`config.mk`:
```
export PLATFORM = asap7
export DESIGN_NAME = trax_move_decoder_flat
export DESIGN_NICKNAME = d
export VERILOG_FILES = /design/src/rtl/trax_pkg.sv /design/src/rtl/trax_move_decoder_if.sv /design/src/rtl/trax_char_class.sv /design/src/rtl/trax_move_decoder.sv /design/src/flat_wrapper.sv
export SDC_FILE = /design/constraint.sdc
export NUM_CORES = 1
export LEC_CHECK = 0
export BUFFER_PORTS_ARGS = -buffer_cell BUFx3_ASAP7_75t_R
export CAP_MARGIN = 30
export CORE_AREA = 1 1 12.1 12.3
export CORNER = WC
export DETAILED_ROUTE_END_ITERATION = 8
export DIE_AREA = 0 0 13.1 13.3
export GPL_TIMING_DRIVEN = 0
export SLEW_MARGIN = 20
export SYNTH_ARGS = -nofsm -noshare
export SYNTH_HDL_FRONTEND = slang
export SYNTH_SLANG_ARGS = --single-unit
```
`constraint.sdc`:
```
# times in ps, capacitances in fF
create_clock -name clk -period 910 [get_ports clk]
set_clock_uncertainty 15 [all_clocks]
set_input_delay 182 -clock clk [delete_from_list [all_inputs] [get_ports clk]]
set_output_delay 182 -clock clk [all_outputs]
set_load 3 [all_outputs]
```
`src/rtl/trax_pkg.sv`:
```
// trax_pkg: shared tile codes, move width, ASCII constants and decoder FSM states
package trax_pkg;
  localparam int MOVE_W = 22;
  typedef enum logic [1:0] {TILE_NONE = 2'd0, TILE_PLUS = 2'd1, TILE_SLASH = 2'd2, TILE_BSLASH = 2'd3} tile_e;
  localparam logic [7:0] CH_CR = 8'h0d;
  localparam logic [7:0] CH_LF = 8'h0a;
  localparam logic [7:0] CH_AT = 8'h40;
  localparam logic [7:0] CH_DASH = 8'h2d;
  localparam logic [7:0] CH_W = 8'h57;
  localparam logic [7:0] CH_B = 8'h42;
  localparam logic [7:0] CH_PLUS = 8'h2b;
  localparam logic [7:0] CH_SLASH = 8'h2f;
  localparam logic [7:0] CH_BSLASH = 8'h5c;
  typedef enum logic [2:0] {IDLE, COLOR, COLOR_END, ROW, TILE_OR_ROW, TERM, ERR} state_e;
endpackage

```
`src/rtl/trax_move_decoder_if.sv`:
```
// trax_move_decoder_if: UART byte stream in (rx_data/rx_valid); move_out/move_valid, color/color_valid, parse_err, busy out
interface trax_move_decoder_if;
  import trax_pkg::*;
  logic [7:0] rx_data;
  logic rx_valid;
  logic [MOVE_W-1:0] move_out;
  logic move_valid;
  logic color;
  logic color_valid;
  logic parse_err;
  logic busy;
  modport master (output rx_data, rx_valid, input move_out, move_valid, color, color_valid, parse_err, busy);
  modport slave (input rx_data, rx_valid, output move_out, move_valid, color, color_valid, parse_err, busy);
endinterface

```
`src/rtl/trax_char_class.sv`:
```
// trax_char_class: combinational byte classifier (in: byte_i; out: digit, column letter, tile, CR, LF flags and values)
module trax_char_class
  import trax_pkg::*;
(
  input  logic [7:0] byte_i,
  output logic       is_digit_o,
  output logic [3:0] digit_o,
  output logic       is_col_letter_o,
  output logic [9:0] col_o,
  output logic       is_tile_o,
  output tile_e      tile_o,
  output logic       is_cr_o,
  output logic       is_lf_o
);
  always_comb begin
    is_digit_o = byte_i >= 8'h30 && byte_i <= 8'h39;
    digit_o = byte_i[3:0];
    is_col_letter_o = byte_i >= CH_AT && byte_i <= CH_AT + 8'd26;
    col_o = {5'd0, byte_i[4:0]};
    tile_o = byte_i == CH_PLUS ? TILE_PLUS : byte_i == CH_SLASH ? TILE_SLASH : byte_i == CH_BSLASH ? TILE_BSLASH : TILE_NONE;
    is_tile_o = tile_o != TILE_NONE;
    is_cr_o = byte_i == CH_CR;
    is_lf_o = byte_i == CH_LF;
  end
endmodule

```
`src/rtl/trax_move_decoder.sv`:
```
// trax_move_decoder: parses Trax ASCII lines (clk, async reset, bus slave) into moves and colour assignments
module trax_move_decoder
  import trax_pkg::*;
#(
  parameter int ROW_DIGITS_MAX = 4
) (
  input logic clk,
  input logic reset,
  trax_move_decoder_if.slave bus
);
  localparam logic [7:0] DMAX = 8'(ROW_DIGITS_MAX);
  state_e state_q, state_d;
  logic [9:0] col_q, col_d, row_q, row_d;
  tile_e tile_q, tile_d;
  logic pcol_q, pcol_d;
  logic [7:0] cnt_q, cnt_d;
  logic [MOVE_W-1:0] move_q, move_d;
  logic mv_q, mv_d, color_q, color_d, cv_q, cv_d, err_q, err_d;
  logic c_digit, c_col, c_tile, c_cr, c_lf;
  logic [3:0] c_dval;
  logic [9:0] c_cval;
  tile_e c_tcode;
  logic [13:0] row_ext;
  trax_char_class u_cls (
    .byte_i(bus.rx_data), .is_digit_o(c_digit), .digit_o(c_dval), .is_col_letter_o(c_col), .col_o(c_cval),
    .is_tile_o(c_tile), .tile_o(c_tcode), .is_cr_o(c_cr), .is_lf_o(c_lf)
  );
  assign row_ext = 14'(row_q) * 14'd10 + 14'(c_dval);
  always_comb begin
    state_d = state_q;
    col_d = col_q;
    row_d = row_q;
    tile_d = tile_q;
    pcol_d = pcol_q;
    cnt_d = cnt_q;
    move_d = move_q;
    mv_d = 1'b0;
    color_d = color_q;
    cv_d = 1'b0;
    if (bus.rx_valid) begin
      case (state_q)
        IDLE: begin
          if (bus.rx_data == CH_DASH) state_d = COLOR;
          else if (c_col) begin
            col_d = c_cval;
            state_d = ROW;
          end else if (!(c_cr || c_lf)) state_d = ERR;
        end
        COLOR: begin
          pcol_d = bus.rx_data == CH_B;
          state_d = (bus.rx_data == CH_W || bus.rx_data == CH_B) ? COLOR_END : ERR;
        end
        COLOR_END: begin
          if (c_lf) begin
            color_d = pcol_q;
            cv_d = 1'b1;
            state_d = IDLE;
          end else if (!c_cr) state_d = ERR;
        end
        ROW: begin
          row_d = {6'd0, c_dval};
          cnt_d = 8'd1;
          state_d = c_digit ? TILE_OR_ROW : ERR;
        end
        TILE_OR_ROW: begin
          if (c_digit) begin
            if (cnt_q >= DMAX || row_ext > 14'd1023) state_d = ERR;
            else begin
              row_d = row_ext[9:0];
              cnt_d = cnt_q + 8'd1;
            end
          end else if (c_tile) begin
            tile_d = c_tcode;
            state_d = TERM;
          end else state_d = ERR;
        end
        TERM: begin
          if (c_lf) begin
            move_d = {tile_q, col_q, row_q};
            mv_d = 1'b1;
            state_d = IDLE;
          end else if (!c_cr) state_d = ERR;
        end
        ERR: state_d = c_lf ? IDLE : ERR;
        default: state_d = IDLE;
      endcase
    end
    // parse_err pulses only on the byte that enters ERR, not while discarding
    err_d = bus.rx_valid && state_d == ERR && state_q != ERR;
  end
  always_ff @(posedge clk or posedge reset) begin
    if (reset) begin
      state_q <= IDLE;
      col_q <= '0;
      row_q <= '0;
      tile_q <= TILE_NONE;
      pcol_q <= 1'b0;
      cnt_q <= '0;
      move_q <= '0;
      mv_q <= 1'b0;
      color_q <= 1'b0;
      cv_q <= 1'b0;
      err_q <= 1'b0;
    end else begin
      state_q <= state_d;
      col_q <= col_d;
      row_q <= row_d;
      tile_q <= tile_d;
      pcol_q <= pcol_d;
      cnt_q <= cnt_d;
      move_q <= move_d;
      mv_q <= mv_d;
      color_q <= color_d;
      cv_q <= cv_d;
      err_q <= err_d;
    end
  end
  assign bus.move_out = move_q;
  assign bus.move_valid = mv_q;
  assign bus.color = color_q;
  assign bus.color_valid = cv_q;
  assign bus.parse_err = err_q;
  assign bus.busy = state_q != IDLE;
endmodule

```
`src/flat_wrapper.sv`:
```
// flat-port wrapper written by rule: the top's interface ports become plain ports
module trax_move_decoder_flat import trax_pkg::*;
#(
  parameter int ROW_DIGITS_MAX = 4
)
  (clk, reset, bus_rx_data, bus_rx_valid, bus_move_out, bus_move_valid, bus_color, bus_color_valid, bus_parse_err, bus_busy);
  trax_move_decoder_if bus_i ();
  input logic clk;
  input logic reset;
  input wire logic [$bits(bus_i.rx_data)-1:0] bus_rx_data;
  input wire logic [$bits(bus_i.rx_valid)-1:0] bus_rx_valid;
  output wire logic [$bits(bus_i.move_out)-1:0] bus_move_out;
  output wire logic [$bits(bus_i.move_valid)-1:0] bus_move_valid;
  output wire logic [$bits(bus_i.color)-1:0] bus_color;
  output wire logic [$bits(bus_i.color_valid)-1:0] bus_color_valid;
  output wire logic [$bits(bus_i.parse_err)-1:0] bus_parse_err;
  output wire logic [$bits(bus_i.busy)-1:0] bus_busy;
  assign bus_i.rx_data = bus_rx_data;
  assign bus_i.rx_valid = bus_rx_valid;
  assign bus_move_out = bus_i.move_out;
  assign bus_move_valid = bus_i.move_valid;
  assign bus_color = bus_i.color;
  assign bus_color_valid = bus_i.color_valid;
  assign bus_parse_err = bus_i.parse_err;
  assign bus_busy = bus_i.busy;
  trax_move_decoder #(.ROW_DIGITS_MAX(ROW_DIGITS_MAX)) u_core (.clk(clk), .reset(reset), .bus(bus_i));
endmodule
```
==> flow_metrics.env, run 1 <==
export IMPL_status="completed"
export IMPL_layout_cells_non_filler=576
export IMPL_setup_tns_ps=0
export IMPL_finalSetupViolCount=0
export IMPL_cts_hold_buf=0
export IMPL_via_per_inst=6.450
export IMPL_post_cts_resize_count=0
export IMPL_max_stage_delay_ps=140
export IMPL_p_comb_frac=0.603
export IMPL_worst_hold_slack_ps=70.26
export IMPL_finalHoldViolations=0
export IMPL_grt_overflow=0
export IMPL_io_pins=38
export IMPL_synth_flop_cell="DFFASRHQNx1"
export IMPL_critPathTopFamily="simple AND/OR/NAND/NOR gates"
export IMPL_rows=41
export IMPL_start_util=0.4368
export IMPL_core_um2=122.5
export IMPL_cp_end_kind="flip-flop"
export IMPL_min_path_type="flip-flop to flip-flop"
export IMPL_clock_latency_ps=89
export IMPL_cap_viol_max_count=0
export IMPL_critPathRequiredTime_ps=963
export IMPL_power_switching_mw=0.08786
export IMPL_fin_area_um2=62.07
export IMPL_h_tree_depth=2
export IMPL_dp_hpwl_um=772.9
export IMPL_fp_dieW_um=13.10
export IMPL_arrival_ps=858
export IMPL_yosysSeqAreaShare=0.3541
export IMPL_portBuffers=29
export IMPL_tritoncts="done"
export IMPL_dp_cells=568
export IMPL_area_delta_synth_final_pct=15.96
export IMPL_seqCellArea_um2=18.95
export IMPL_post_route_period_util=0.8854
export IMPL_clockBufferDepth=2
export IMPL_wl_per_cell_um=1.707
export IMPL_grt_pass1_vias=3374
export IMPL_yosysWarnings=1
export IMPL_grt_max_degree=22
export IMPL_place_congestion=0.5249
export IMPL_drc_errors=0
export IMPL_p_int_mw=0.1256
export IMPL_post_cts_repair_setup_buffers=0
export IMPL_track_usage=0.07130
export IMPL_cpMaxStageDelayCell="DFFASRHQNx1"
export IMPL_vdd_ir_drop_max_mv=1.403
export IMPL_drt_total_wl_um=983
export IMPL_dieArea_um2=174.2
export IMPL_startpoint_type="flip-flop"
export IMPL_ys_types=43
export IMPL_clkPwrFrac=0.137
export IMPL_cp_cell_sequence="INVx1 > AND2x2 > FAx1 > OR4x1 > AO221x1 > OR4x1 > OR4x1 > AND4x2 > AO21x1 > BUFx6f > NAND3x1 > AND3x2"
export IMPL_setup_slack_ps=104.3
export IMPL_crit_type="flip-flop to flip-flop"
export IMPL_syn_inst=402
export IMPL_slew_headroom=0.5715
export IMPL_seq_power_share=0.260
export IMPL_grt_pass1_wl_um=1622
export IMPL_period_needed_ps=805.7
export IMPL_drtIter0Drc=102
export IMPL_multi_input_area_um2=29.29
export IMPL_avgSynthCellArea_um2=0.1331
export IMPL_nets=507
export IMPL_ys_seq_elements=50
export IMPL_path_buf_inv=2
export IMPL_preCtsSetupSlack_ps=44.01
export IMPL_rsz0062_at_grt="false"
export IMPL_fillers=690
export IMPL_drt_pass1_iterations=3
export IMPL_max_freq_mhz=1241
export IMPL_async_reset_ff_frac=1.000
export IMPL_antenna_cells=0
export IMPL_placed_area_um2=61.21
export IMPL_vias=3715
export IMPL_antenna_left=0
export IMPL_power_density_nw_per_um2=3450
export IMPL_chipHeight_um=13.30
export IMPL_worstPathMaxFanout=6
export IMPL_cts_sinks=50
export IMPL_cts_buffers=5
export IMPL_cp_common_cell="OR4x1"
export IMPL_drive_gt1_frac=0.3300
export IMPL_synth_area_um2=53.52
export IMPL_p_leak_nw=677.0
export IMPL_worstMarginPinSlew_ps=137.1
export IMPL_sw_frac_of_total=0.4103
export IMPL_cts_root_buf="BUFx4"
export IMPL_slew_violations=0
export IMPL_path_clk_slew_ps=50
final cells by class:
cell class                 count  share of cell area
timing repair buffer          31             0.04745
buffer                        34             0.04792
clock inverter                 3            0.005638
multi-input combinational    266              0.4719
inverter                      50             0.03618
sequential                    50              0.3054
tie                           55             0.03876
tap                           82             0.03852
clock buffer                   5            0.008222
layer usage:
metal | track usage | vias up | wire length, um
M1 | - | 1446 | -
M2 | 0.1806 | 2088 | 418
M3 | 0.1361 | 151 | 472
M4 | 0.01448 | 30 | 64
M5 | 0.01983 | 0 | 28
M6 | 0 | 0 | 0
M7 | 0 | - | 0
layout by cell type, fill, tap and decap left out, types with 3 or more instances in the layout:
cell         count
NAND2x1         43
BUFx4            5
TIEHIx1         50
NOR2x1          19
DFFASRHQNx1     50
OAI21x1         13
BUFx3           32
OR2x2            7
AOI21x1         10
NAND3x1          7
OA21x2          34
TIELOx1          5
INVx1           48
BUFx2           26
AND2x2          12
XNOR2x1          4
AND5x1           4
OR4x1            9
XOR2x2           7
AO21x1          19
FAx1             3
AND3x1          14
XNOR2x2         14
BUFx6f           4
OA22x2           4
OR3x1           12
AND4x1          11
state kept, by name (all words and copies together), names as in the netlist:
name,cells
u_core.bus.color,1
u_core.col_q,5
u_core.state_q,3
u_core.pcol_q,1
u_core.bus.parse_err,1
u_core.cnt_q,8
u_core.bus.color_valid,1
u_core.row_q,10
u_core.bus.move_valid,1
u_core.tile_q,2
u_core.bus.move_out,17
power by group through the flow:
stage	Sequential [mW]	Clock (mW)	Combinational [mW]
after global routing	0.0562	0.0317	0.135
after floorplan	0.0565	0	0.117
after detailed placement	0.0571	0	0.129
after global placement	0.0573	0	0.128
after CTS	0.0558	0.0303	0.130
final	0.0557	0.0293	0.129
cell usage after synthesis (2+ instances only):
| master | n | area [um^2] |
|---|---|---|
| BUFx6f | 3 | 0.4374 |
| AO32x1 | 2 | 0.2333 |
| AND3x1 | 14 | 1.225 |
| AND4x1 | 11 | 1.123 |
| OA211x2 | 2 | 0.2333 |
| AO31x2 | 2 | 0.4666 |
| NAND3x1 | 7 | 1.123 |
| BUFx2 | 26 | 1.895 |
| XNOR2x2 | 14 | 2.245 |
| DFFASRHQNx1 | 50 | 18.95 |
| AO21x1 | 19 | 1.662 |
| NAND2x1 | 43 | 3.762 |
| AOI21x1 | 10 | 1.166 |
| NOR3x1 | 2 | 0.3208 |
| AND2x2 | 12 | 1.050 |
| AOI211x1 | 2 | 0.3499 |
| OAI21x1 | 13 | 1.516 |
| INVx1 | 49 | 2.143 |
| OR3x1 | 12 | 1.050 |
| XOR2x2 | 7 | 1.123 |
| OA21x2 | 34 | 3.470 |
| BUFx3 | 3 | 0.2624 |
| FAx1 | 3 | 0.6124 |
| OA22x2 | 4 | 0.5832 |
| OR5x1 | 2 | 0.2333 |
| AND5x1 | 4 | 0.4666 |
| XNOR2x1 | 4 | 0.6998 |
| OR2x2 | 7 | 0.6124 |
| OR4x1 | 9 | 0.9185 |
| NOR2x1 | 19 | 1.662 |
kinds of logic (layout without fill, tap and decap cells):
family                     Yosys count  count (layout)  share of synthesized area
and+or+nand+nor                    145             145                     0.2626
AOI/OAI and AO/OA                   92              92                     0.1948
buffers and inverters               84             123                    0.09698
DFF                                 50              50                     0.3541
xor gates and xnor gates            25              25                    0.07600
adders and majority gates            4               4                    0.01389
other                                2              55                   0.001634
per-stage QoR:
stage / total power, mW / util
6_report: 0.2141 / 0.5065
5_1_grt: 0.2233 / 0.5065
4_1_cts: 0.2157 / 0.5065
3_5_place_dp: 0.1864 / 0.4995
3_3_place_gp: 0.1855 / 0.4959
2_1_floorplan: 0.1736 / -
path summary, 6_finish.rpt:
path                                                             to  cells past startpoint                         from  slack [ps]
worst max-delay path                    u_core.cnt_q[1]$_DFFE_PP0P_                     12  u_core.row_q[0]$_DFFE_PP0P_         104
worst min-delay path                    u_core.cnt_q[3]$_DFFE_PP0P_                      1  u_core.cnt_q[3]$_DFFE_PP0P_          70
worst max register to register          u_core.cnt_q[1]$_DFFE_PP0P_                     12  u_core.row_q[0]$_DFFE_PP0P_         104
worst min register to register          u_core.cnt_q[3]$_DFFE_PP0P_                      1  u_core.cnt_q[3]$_DFFE_PP0P_          70
max in group asynchronous               u_core.row_q[5]$_DFFE_PP0P_                      4                        reset         663
min in group asynchronous       u_core.bus.move_out[13]$_DFFE_PP0P_                      2                        reset          84
(Power assumes the default switching activity.)
==> run 2, diff against run 1 <==
--- a/config.mk
+++ b/config.mk
@@ -9,6 +9,7 @@
 export CAP_MARGIN = 30
 export CORE_AREA = 1 1 12.1 12.3
 export CORNER = WC
+export CTS_BUF_LIST = BUFx8_ASAP7_75t_R
 export DETAILED_ROUTE_END_ITERATION = 8
 export DIE_AREA = 0 0 13.1 13.3
 export GPL_TIMING_DRIVEN = 0
==> run 2 against run 1 <==
First-iteration DRC count is 13% lower. Design area is 0.59% higher. Die area stayed put. Hold slack better by 0.83 ps. Fmax is 0.11% higher. Power is 3.6% higher. Routed wire length is 0.31% higher. Setup slack better by 0.85 ps. Flip-flop and latch count stayed put. Non-clock buffer count stayed put. Sequential power hardly changed. Combinational power hardly changed. Largest power group unchanged. Highest routed layer unchanged.
==> flow_metrics.env, run 2 (synthesis results as in run 1) <==
export IMPL_drt_pass1_iterations=3
export IMPL_via_per_inst=6.457
export IMPL_cp_end_kind="flip-flop"
export IMPL_startpoint_type="flip-flop"
export IMPL_wl_per_cell_um=1.712
export IMPL_cts_root_buf="BUFx8"
export IMPL_slew_headroom=0.5729
export IMPL_clockBufferDepth=2
export IMPL_worstMarginPinSlew_ps=136.7
export IMPL_fin_area_um2=62.43
export IMPL_track_usage=0.07162
export IMPL_drtIter0Drc=89
export IMPL_drc_errors=0
export IMPL_arrival_ps=837
export IMPL_power_mw=0.2219
export IMPL_cp_common_cell="OR4x1"
export IMPL_finalHoldViolations=0
export IMPL_tritoncts="done"
export IMPL_dieArea_um2=174.2
export IMPL_nets=507
export IMPL_h_tree_depth=2
export IMPL_critPathRequiredTime_ps=942
export IMPL_path_clk_slew_ps=31
export IMPL_max_freq_mhz=1242
export IMPL_grtUsagem4=0.01658
export IMPL_drt_total_wl_um=986
export IMPL_rows=41
export IMPL_chipHeight_um=13.30
export IMPL_cts_sinks=50
export IMPL_wl_m4_um=67
export IMPL_largest_register_ffs=17
export IMPL_p_leak_nw=685.3
export IMPL_crit_type="flip-flop to flip-flop"
export IMPL_cap_viol_max_count=0
export IMPL_worst_hold_slack_ps=71.09
export IMPL_place_congestion=0.5249
export IMPL_rsz0062_at_grt="false"
export IMPL_clock_latency_ps=73
export IMPL_finalSetupViolCount=0
export IMPL_grt_max_degree=22
export IMPL_grt_overflow=0
export IMPL_fillers=689
export IMPL_slew_violations=0
export IMPL_wl_m3_um=472
export IMPL_post_cts_repair_setup_buffers=0
export IMPL_placed_area_um2=61.21
export IMPL_cts_hold_buf=0
export IMPL_period_needed_ps=804.9
export IMPL_drive_gt1_frac=0.3300
export IMPL_cpMaxStageDelayCell="DFFASRHQNx1"
export IMPL_post_route_period_util=0.8845
export IMPL_max_stage_delay_ps=134
export IMPL_setup_tns_ps=0
export IMPL_gr_usage_m2=0.1815
export IMPL_min_path_type="flip-flop to flip-flop"
export IMPL_antenna_left=0
export IMPL_grt_busiest_layer="M2"
export IMPL_vias=3719
export IMPL_portBuffers=29
export IMPL_final_cell_mix="DFFASRHQNx1 (50), TIEHIx1 (50), INVx1 (48), NAND2x1 (43), OA21x2 (34)"
export IMPL_post_cts_resize_count=0
export IMPL_grt_pass1_wl_um=1625
export IMPL_cts_buffers=5
export IMPL_dp_hpwl_um=772.9
export IMPL_grt_pass1_vias=3360
export IMPL_area_delta_synth_final_pct=16.64
export IMPL_use_m3=0.1358
export IMPL_power_density_nw_per_um2=3554
export IMPL_io_pins=38
export IMPL_core_um2=122.5
export IMPL_preCtsSetupSlack_ps=44.01
export IMPL_cp_cell_sequence="INVx1 > AND2x2 > FAx1 > OR4x1 > AO221x1 > OR4x1 > OR4x1 > AND4x2 > AO21x1 > BUFx6f > NAND3x1 > AND3x2"
export IMPL_worstPathMaxFanout=6
export IMPL_status="completed"
export IMPL_setup_slack_ps=105.1
export IMPL_start_util=0.4368
export IMPL_antenna_cells=0
export IMPL_wl_m2_um=419
export IMPL_vdd_ir_drop_max_mv=1.593
export IMPL_fp_dieW_um=13.10
[run 2: changes by cell type in the layout (fill, tap and decap cells not counted)]
| cell | before | now |
|---|---|---|
| BUFx4 | 5 | 0 |
| BUFx8 | 0 | 5 |
[run 2: path summary, 6_finish.rpt]
check                                                 start                                  end  slack (ps)  cells past startpoint
worst max-delay path            u_core.row_q[0]$_DFFE_PP0P_          u_core.cnt_q[1]$_DFFE_PP0P_         105                     12
worst min-delay path            u_core.cnt_q[3]$_DFFE_PP0P_          u_core.cnt_q[3]$_DFFE_PP0P_          71                      1
worst max register to register  u_core.row_q[0]$_DFFE_PP0P_          u_core.cnt_q[1]$_DFFE_PP0P_         105                     12
worst min register to register  u_core.cnt_q[3]$_DFFE_PP0P_          u_core.cnt_q[3]$_DFFE_PP0P_          71                      1
max in group asynchronous                             reset          u_core.row_q[5]$_DFFE_PP0P_         645                      4
min in group asynchronous                             reset  u_core.bus.move_out[13]$_DFFE_PP0P_         105                      2
[run 2: per-layer routing]
layer,up-vias,share of wire
M1,1445,-
M2,2083,0.42
M3,161,0.48
M4,30,0.068
M5,0,0.027
M6,0,0
M7,-,0
[run 2: cell type report]
type	instances	area, um^2	share of cell area
Multi-Input combinational cell	266	29.29	0.4692
Tie cell	55	2.406	0.03853
Timing Repair Buffer	31	2.945	0.04717
Clock buffer	5	0.8748	0.01401
Tap cell	82	2.391	0.03830
Inverter	50	2.245	0.03596
Buffer	34	2.974	0.04764
Clock inverter	3	0.3499	0.005605
Sequential cell	50	18.95	0.3036
[run 2: power by group]
group          switching [mW]  internal (mW)  leakage (nW)
Clock                  0.0199         0.0167          22.9
Sequential            0.00529         0.0506           128
Combinational          0.0633         0.0654           534
Total                  0.0885          0.133           685
[run 2: worst max-delay path, delay by kind of cell, from the launching register on]
kind,cells,cell delay (ps)
and+or+nand+nor,7,383
DFF,1,134
AOI/OAI and AO/OA,2,99
buffers and inverters,2,93
adders and majority gates,1,52
[run 2: per-stage QoR]
stage | std cells | utilization
floorplan | 455 | -
global placement | 566 | 0.4959
detailed placement | 568 | 0.4995
CTS | 576 | 0.5095
global route | 576 | 0.5095
finish | 576 | 0.5095
==> run 3, diff against run 2 <==
--- a/config.mk
+++ b/config.mk
@@ -7,12 +7,14 @@
 export LEC_CHECK = 0
 export BUFFER_PORTS_ARGS = -buffer_cell BUFx3_ASAP7_75t_R
 export CAP_MARGIN = 30
-export CORE_AREA = 1 1 12.1 12.3
+export CORE_AREA = 1 1 11.6 11.8
 export CORNER = WC
 export CTS_BUF_LIST = BUFx8_ASAP7_75t_R
+export CTS_CLUSTER_SIZE = 30
 export DETAILED_ROUTE_END_ITERATION = 8
-export DIE_AREA = 0 0 13.1 13.3
+export DIE_AREA = 0 0 12.6 12.8
 export GPL_TIMING_DRIVEN = 0
+export PLACE_DENSITY = 0.69
 export SLEW_MARGIN = 20
 export SYNTH_ARGS = -nofsm -noshare
 export SYNTH_HDL_FRONTEND = slang
==> constraint.sdc (replaced) <==
# times in ps, capacitances in fF
create_clock -name clk -period 910 [get_ports clk]
set_clock_uncertainty 15 [all_clocks]
set_input_delay 182 -clock clk [delete_from_list [all_inputs] [get_ports clk]]
set_output_delay 182 -clock clk [all_outputs]
set_load 10 [all_outputs]
==> run 3 against run 2 <==
Clock power down 2%. First-iteration DRC count is 36% lower. Combinational power increased by 3%. Critical path depth unchanged. Sequential share of layout area down 0.16 points. Sequential power is essentially flat. Hold slack worse by 0.89 ps. Clock-buffer cell count stayed put. Setup slack improved by 11 ps. Routed wire length decreased by 2.4%. Non-clock buffer count did not move. Critical endpoint unchanged. Largest cell class unchanged. Highest routed layer unchanged.
==> flow_metrics.env, run 3 (synthesis results as in run 1) <==
export IMPL_nets=507
export IMPL_sw_frac_of_total=0.4069
export IMPL_post_route_period_util=0.8721
export IMPL_dp_hpwl_um=749.4
export IMPL_worstMarginPinSlew_ps=138.4
export IMPL_startpoint_type="flip-flop"
export IMPL_clockBufferDepth=2
export IMPL_p_leak_nw=685.9
export IMPL_wl_m2_um=384
export IMPL_grt_pass1_vias=3389
export IMPL_path_clk_slew_ps=29
export IMPL_grt_max_degree=20
export IMPL_p_comb_frac=0.591
export IMPL_tritoncts="done"
export IMPL_finalHoldViolations=0
export IMPL_post_cts_resize_count=0
export IMPL_dieArea_um2=161.3
export IMPL_wl_per_cell_um=1.682
export IMPL_setup_slack_ps=116.4
export IMPL_grt_overflow=0
export IMPL_cts_sinks=50
export IMPL_fin_area_um2=62.77
export IMPL_start_util=0.4827
export IMPL_rsz0062_at_grt="false"
export IMPL_placed_area_um2=61.15
export IMPL_finalSetupViolCount=0
export IMPL_slew_violations=0
export IMPL_vdd_ir_drop_max_mv=1.686
export IMPL_power_switching_mw=0.09155
export IMPL_chipHeight_um=12.80
export IMPL_max_freq_mhz=1260
export IMPL_track_usage=0.07381
export IMPL_arrival_ps=825
export IMPL_startpoint="u_core.row_q[0]$_DFFE_PP0P_"
export IMPL_drtIter0Drc=57
export IMPL_vias=3666
export IMPL_area_delta_synth_final_pct=17.27
export IMPL_period_needed_ps=793.6
export IMPL_antenna_left=0
export IMPL_drt_total_wl_um=962
export IMPL_seq_power_share=0.249
export IMPL_clkPwrFrac=0.160
export IMPL_setup_tns_ps=0
export IMPL_preCtsSetupSlack_ps=52.08
export IMPL_status="completed"
export IMPL_rows=39
export IMPL_post_cts_repair_setup_buffers=0
export IMPL_min_path_type="flip-flop to flip-flop"
export IMPL_worstReg2RegStart="u_core.row_q[0]$_DFFE_PP0P_"
export IMPL_crit_type="flip-flop to flip-flop"
export IMPL_io_pins=38
export IMPL_wl_m4_um=75
export IMPL_power_mw=0.2250
export IMPL_grt_pass1_wl_um=1580
export IMPL_worst_hold_slack_ps=70.20
export IMPL_wl_m3_um=479
export IMPL_slew_headroom=0.5674
export IMPL_largest_register_ffs=17
export IMPL_drc_errors=0
export IMPL_drive_gt1_frac=0.3300
export IMPL_cts_hold_buf=0
export IMPL_core_um2=110.9
export IMPL_cts_buffers=5
export IMPL_worstPathMaxFanout=6
export IMPL_final_cell_mix="DFFASRHQNx1 (50), TIEHIx1 (50), INVx1 (48), NAND2x1 (43), OA21x2 (34)"
export IMPL_cts_root_buf="BUFx8"
export IMPL_portBuffers=29
export IMPL_critPathRequiredTime_ps=941
export IMPL_cp_end_kind="flip-flop"
export IMPL_cap_viol_max_count=0
export IMPL_place_congestion=0.5596
export IMPL_p_int_mw=0.1327
export IMPL_antenna_cells=0
export IMPL_drt_pass1_iterations=3
export IMPL_h_tree_depth=2
export IMPL_hp_start="u_core.cnt_q[3]$_DFFE_PP0P_"
export IMPL_clock_latency_ps=73
export IMPL_power_density_nw_per_um2=3584
export IMPL_fp_dieW_um=12.60
export IMPL_via_per_inst=6.409
run 3: cell types whose count changed in the layout (fill, tap and decap cells not counted), sizes merged:
cell	change
CKINVDC	+2
INV	-2
run 3: power groups by stage:
stage,Combinational [mW],Clock (mW),Sequential (mW)
final,0.133,0.0360,0.0560
after global routing,0.139,0.0387,0.0565
after CTS,0.133,0.0367,0.0561
after detailed placement,0.132,0,0.0572
after global placement,0.130,0,0.0573
after floorplan,0.120,0,0.0565
run 3: metrics by stage:
step	utilization	cells
2_1_floorplan	-	455
3_3_place_gp	0.5470	562
3_5_place_dp	0.5515	564
4_1_cts	0.5661	572
5_1_grt	0.5661	572
6_report	0.5661	572
run 3: critical path, cell delays in order, from the launching register on:
cell	delay, ps
DFFASRHQNx1	135
INVx1	56
AND2x2	46
FAx1	53
OR4x1	77
AO221x1	62
OR4x1	78
OR4x1	62
AND4x2	32
AO21x1	37
BUFx6f	34
NAND3x1	33
AND3x2	47
run 3: cell type report:
| class | count | area (um^2) |
|---|---|---|
| tap | 78 | 2.274 |
| buffer | 34 | 2.974 |
| fill | 622 | 48.11 |
| multi-input combinational | 266 | 29.29 |
| sequential | 50 | 18.95 |
| timing repair buffer | 31 | 3.003 |
| inverter | 50 | 2.245 |
| tie | 55 | 2.406 |
| clock inverter | 3 | 0.7436 |
| clock buffer | 5 | 0.8748 |
run 3: path summary, 6_finish.rpt:
| kind | endpoint | slack (ps) | cells past startpoint |
|---|---|---|---|
| hold / removal | u_core.cnt_q[3]$_DFFE_PP0P_ | 70 | 1 |
| min in group asynchronous | u_core.state_q[0]$_DFF_PP0_ | 104 | 2 |
| hold reg to reg | u_core.cnt_q[3]$_DFFE_PP0P_ | 70 | 1 |
| setup / recovery | u_core.cnt_q[1]$_DFFE_PP0P_ | 116 | 12 |
| setup reg to reg | u_core.cnt_q[1]$_DFFE_PP0P_ | 116 | 12 |
| max in group asynchronous | u_core.cnt_q[5]$_DFFE_PP0P_ | 684 | 3 |
run 3: metal layers:
metal,track usage,part of all wire,vias up
M1,-,-,1444
M2,0.1726,0.40,2017
M3,0.1501,0.50,174
M4,0.02040,0.078,31
M5,0.01682,0.023,0
M6,0,0,0
M7,0,0,-
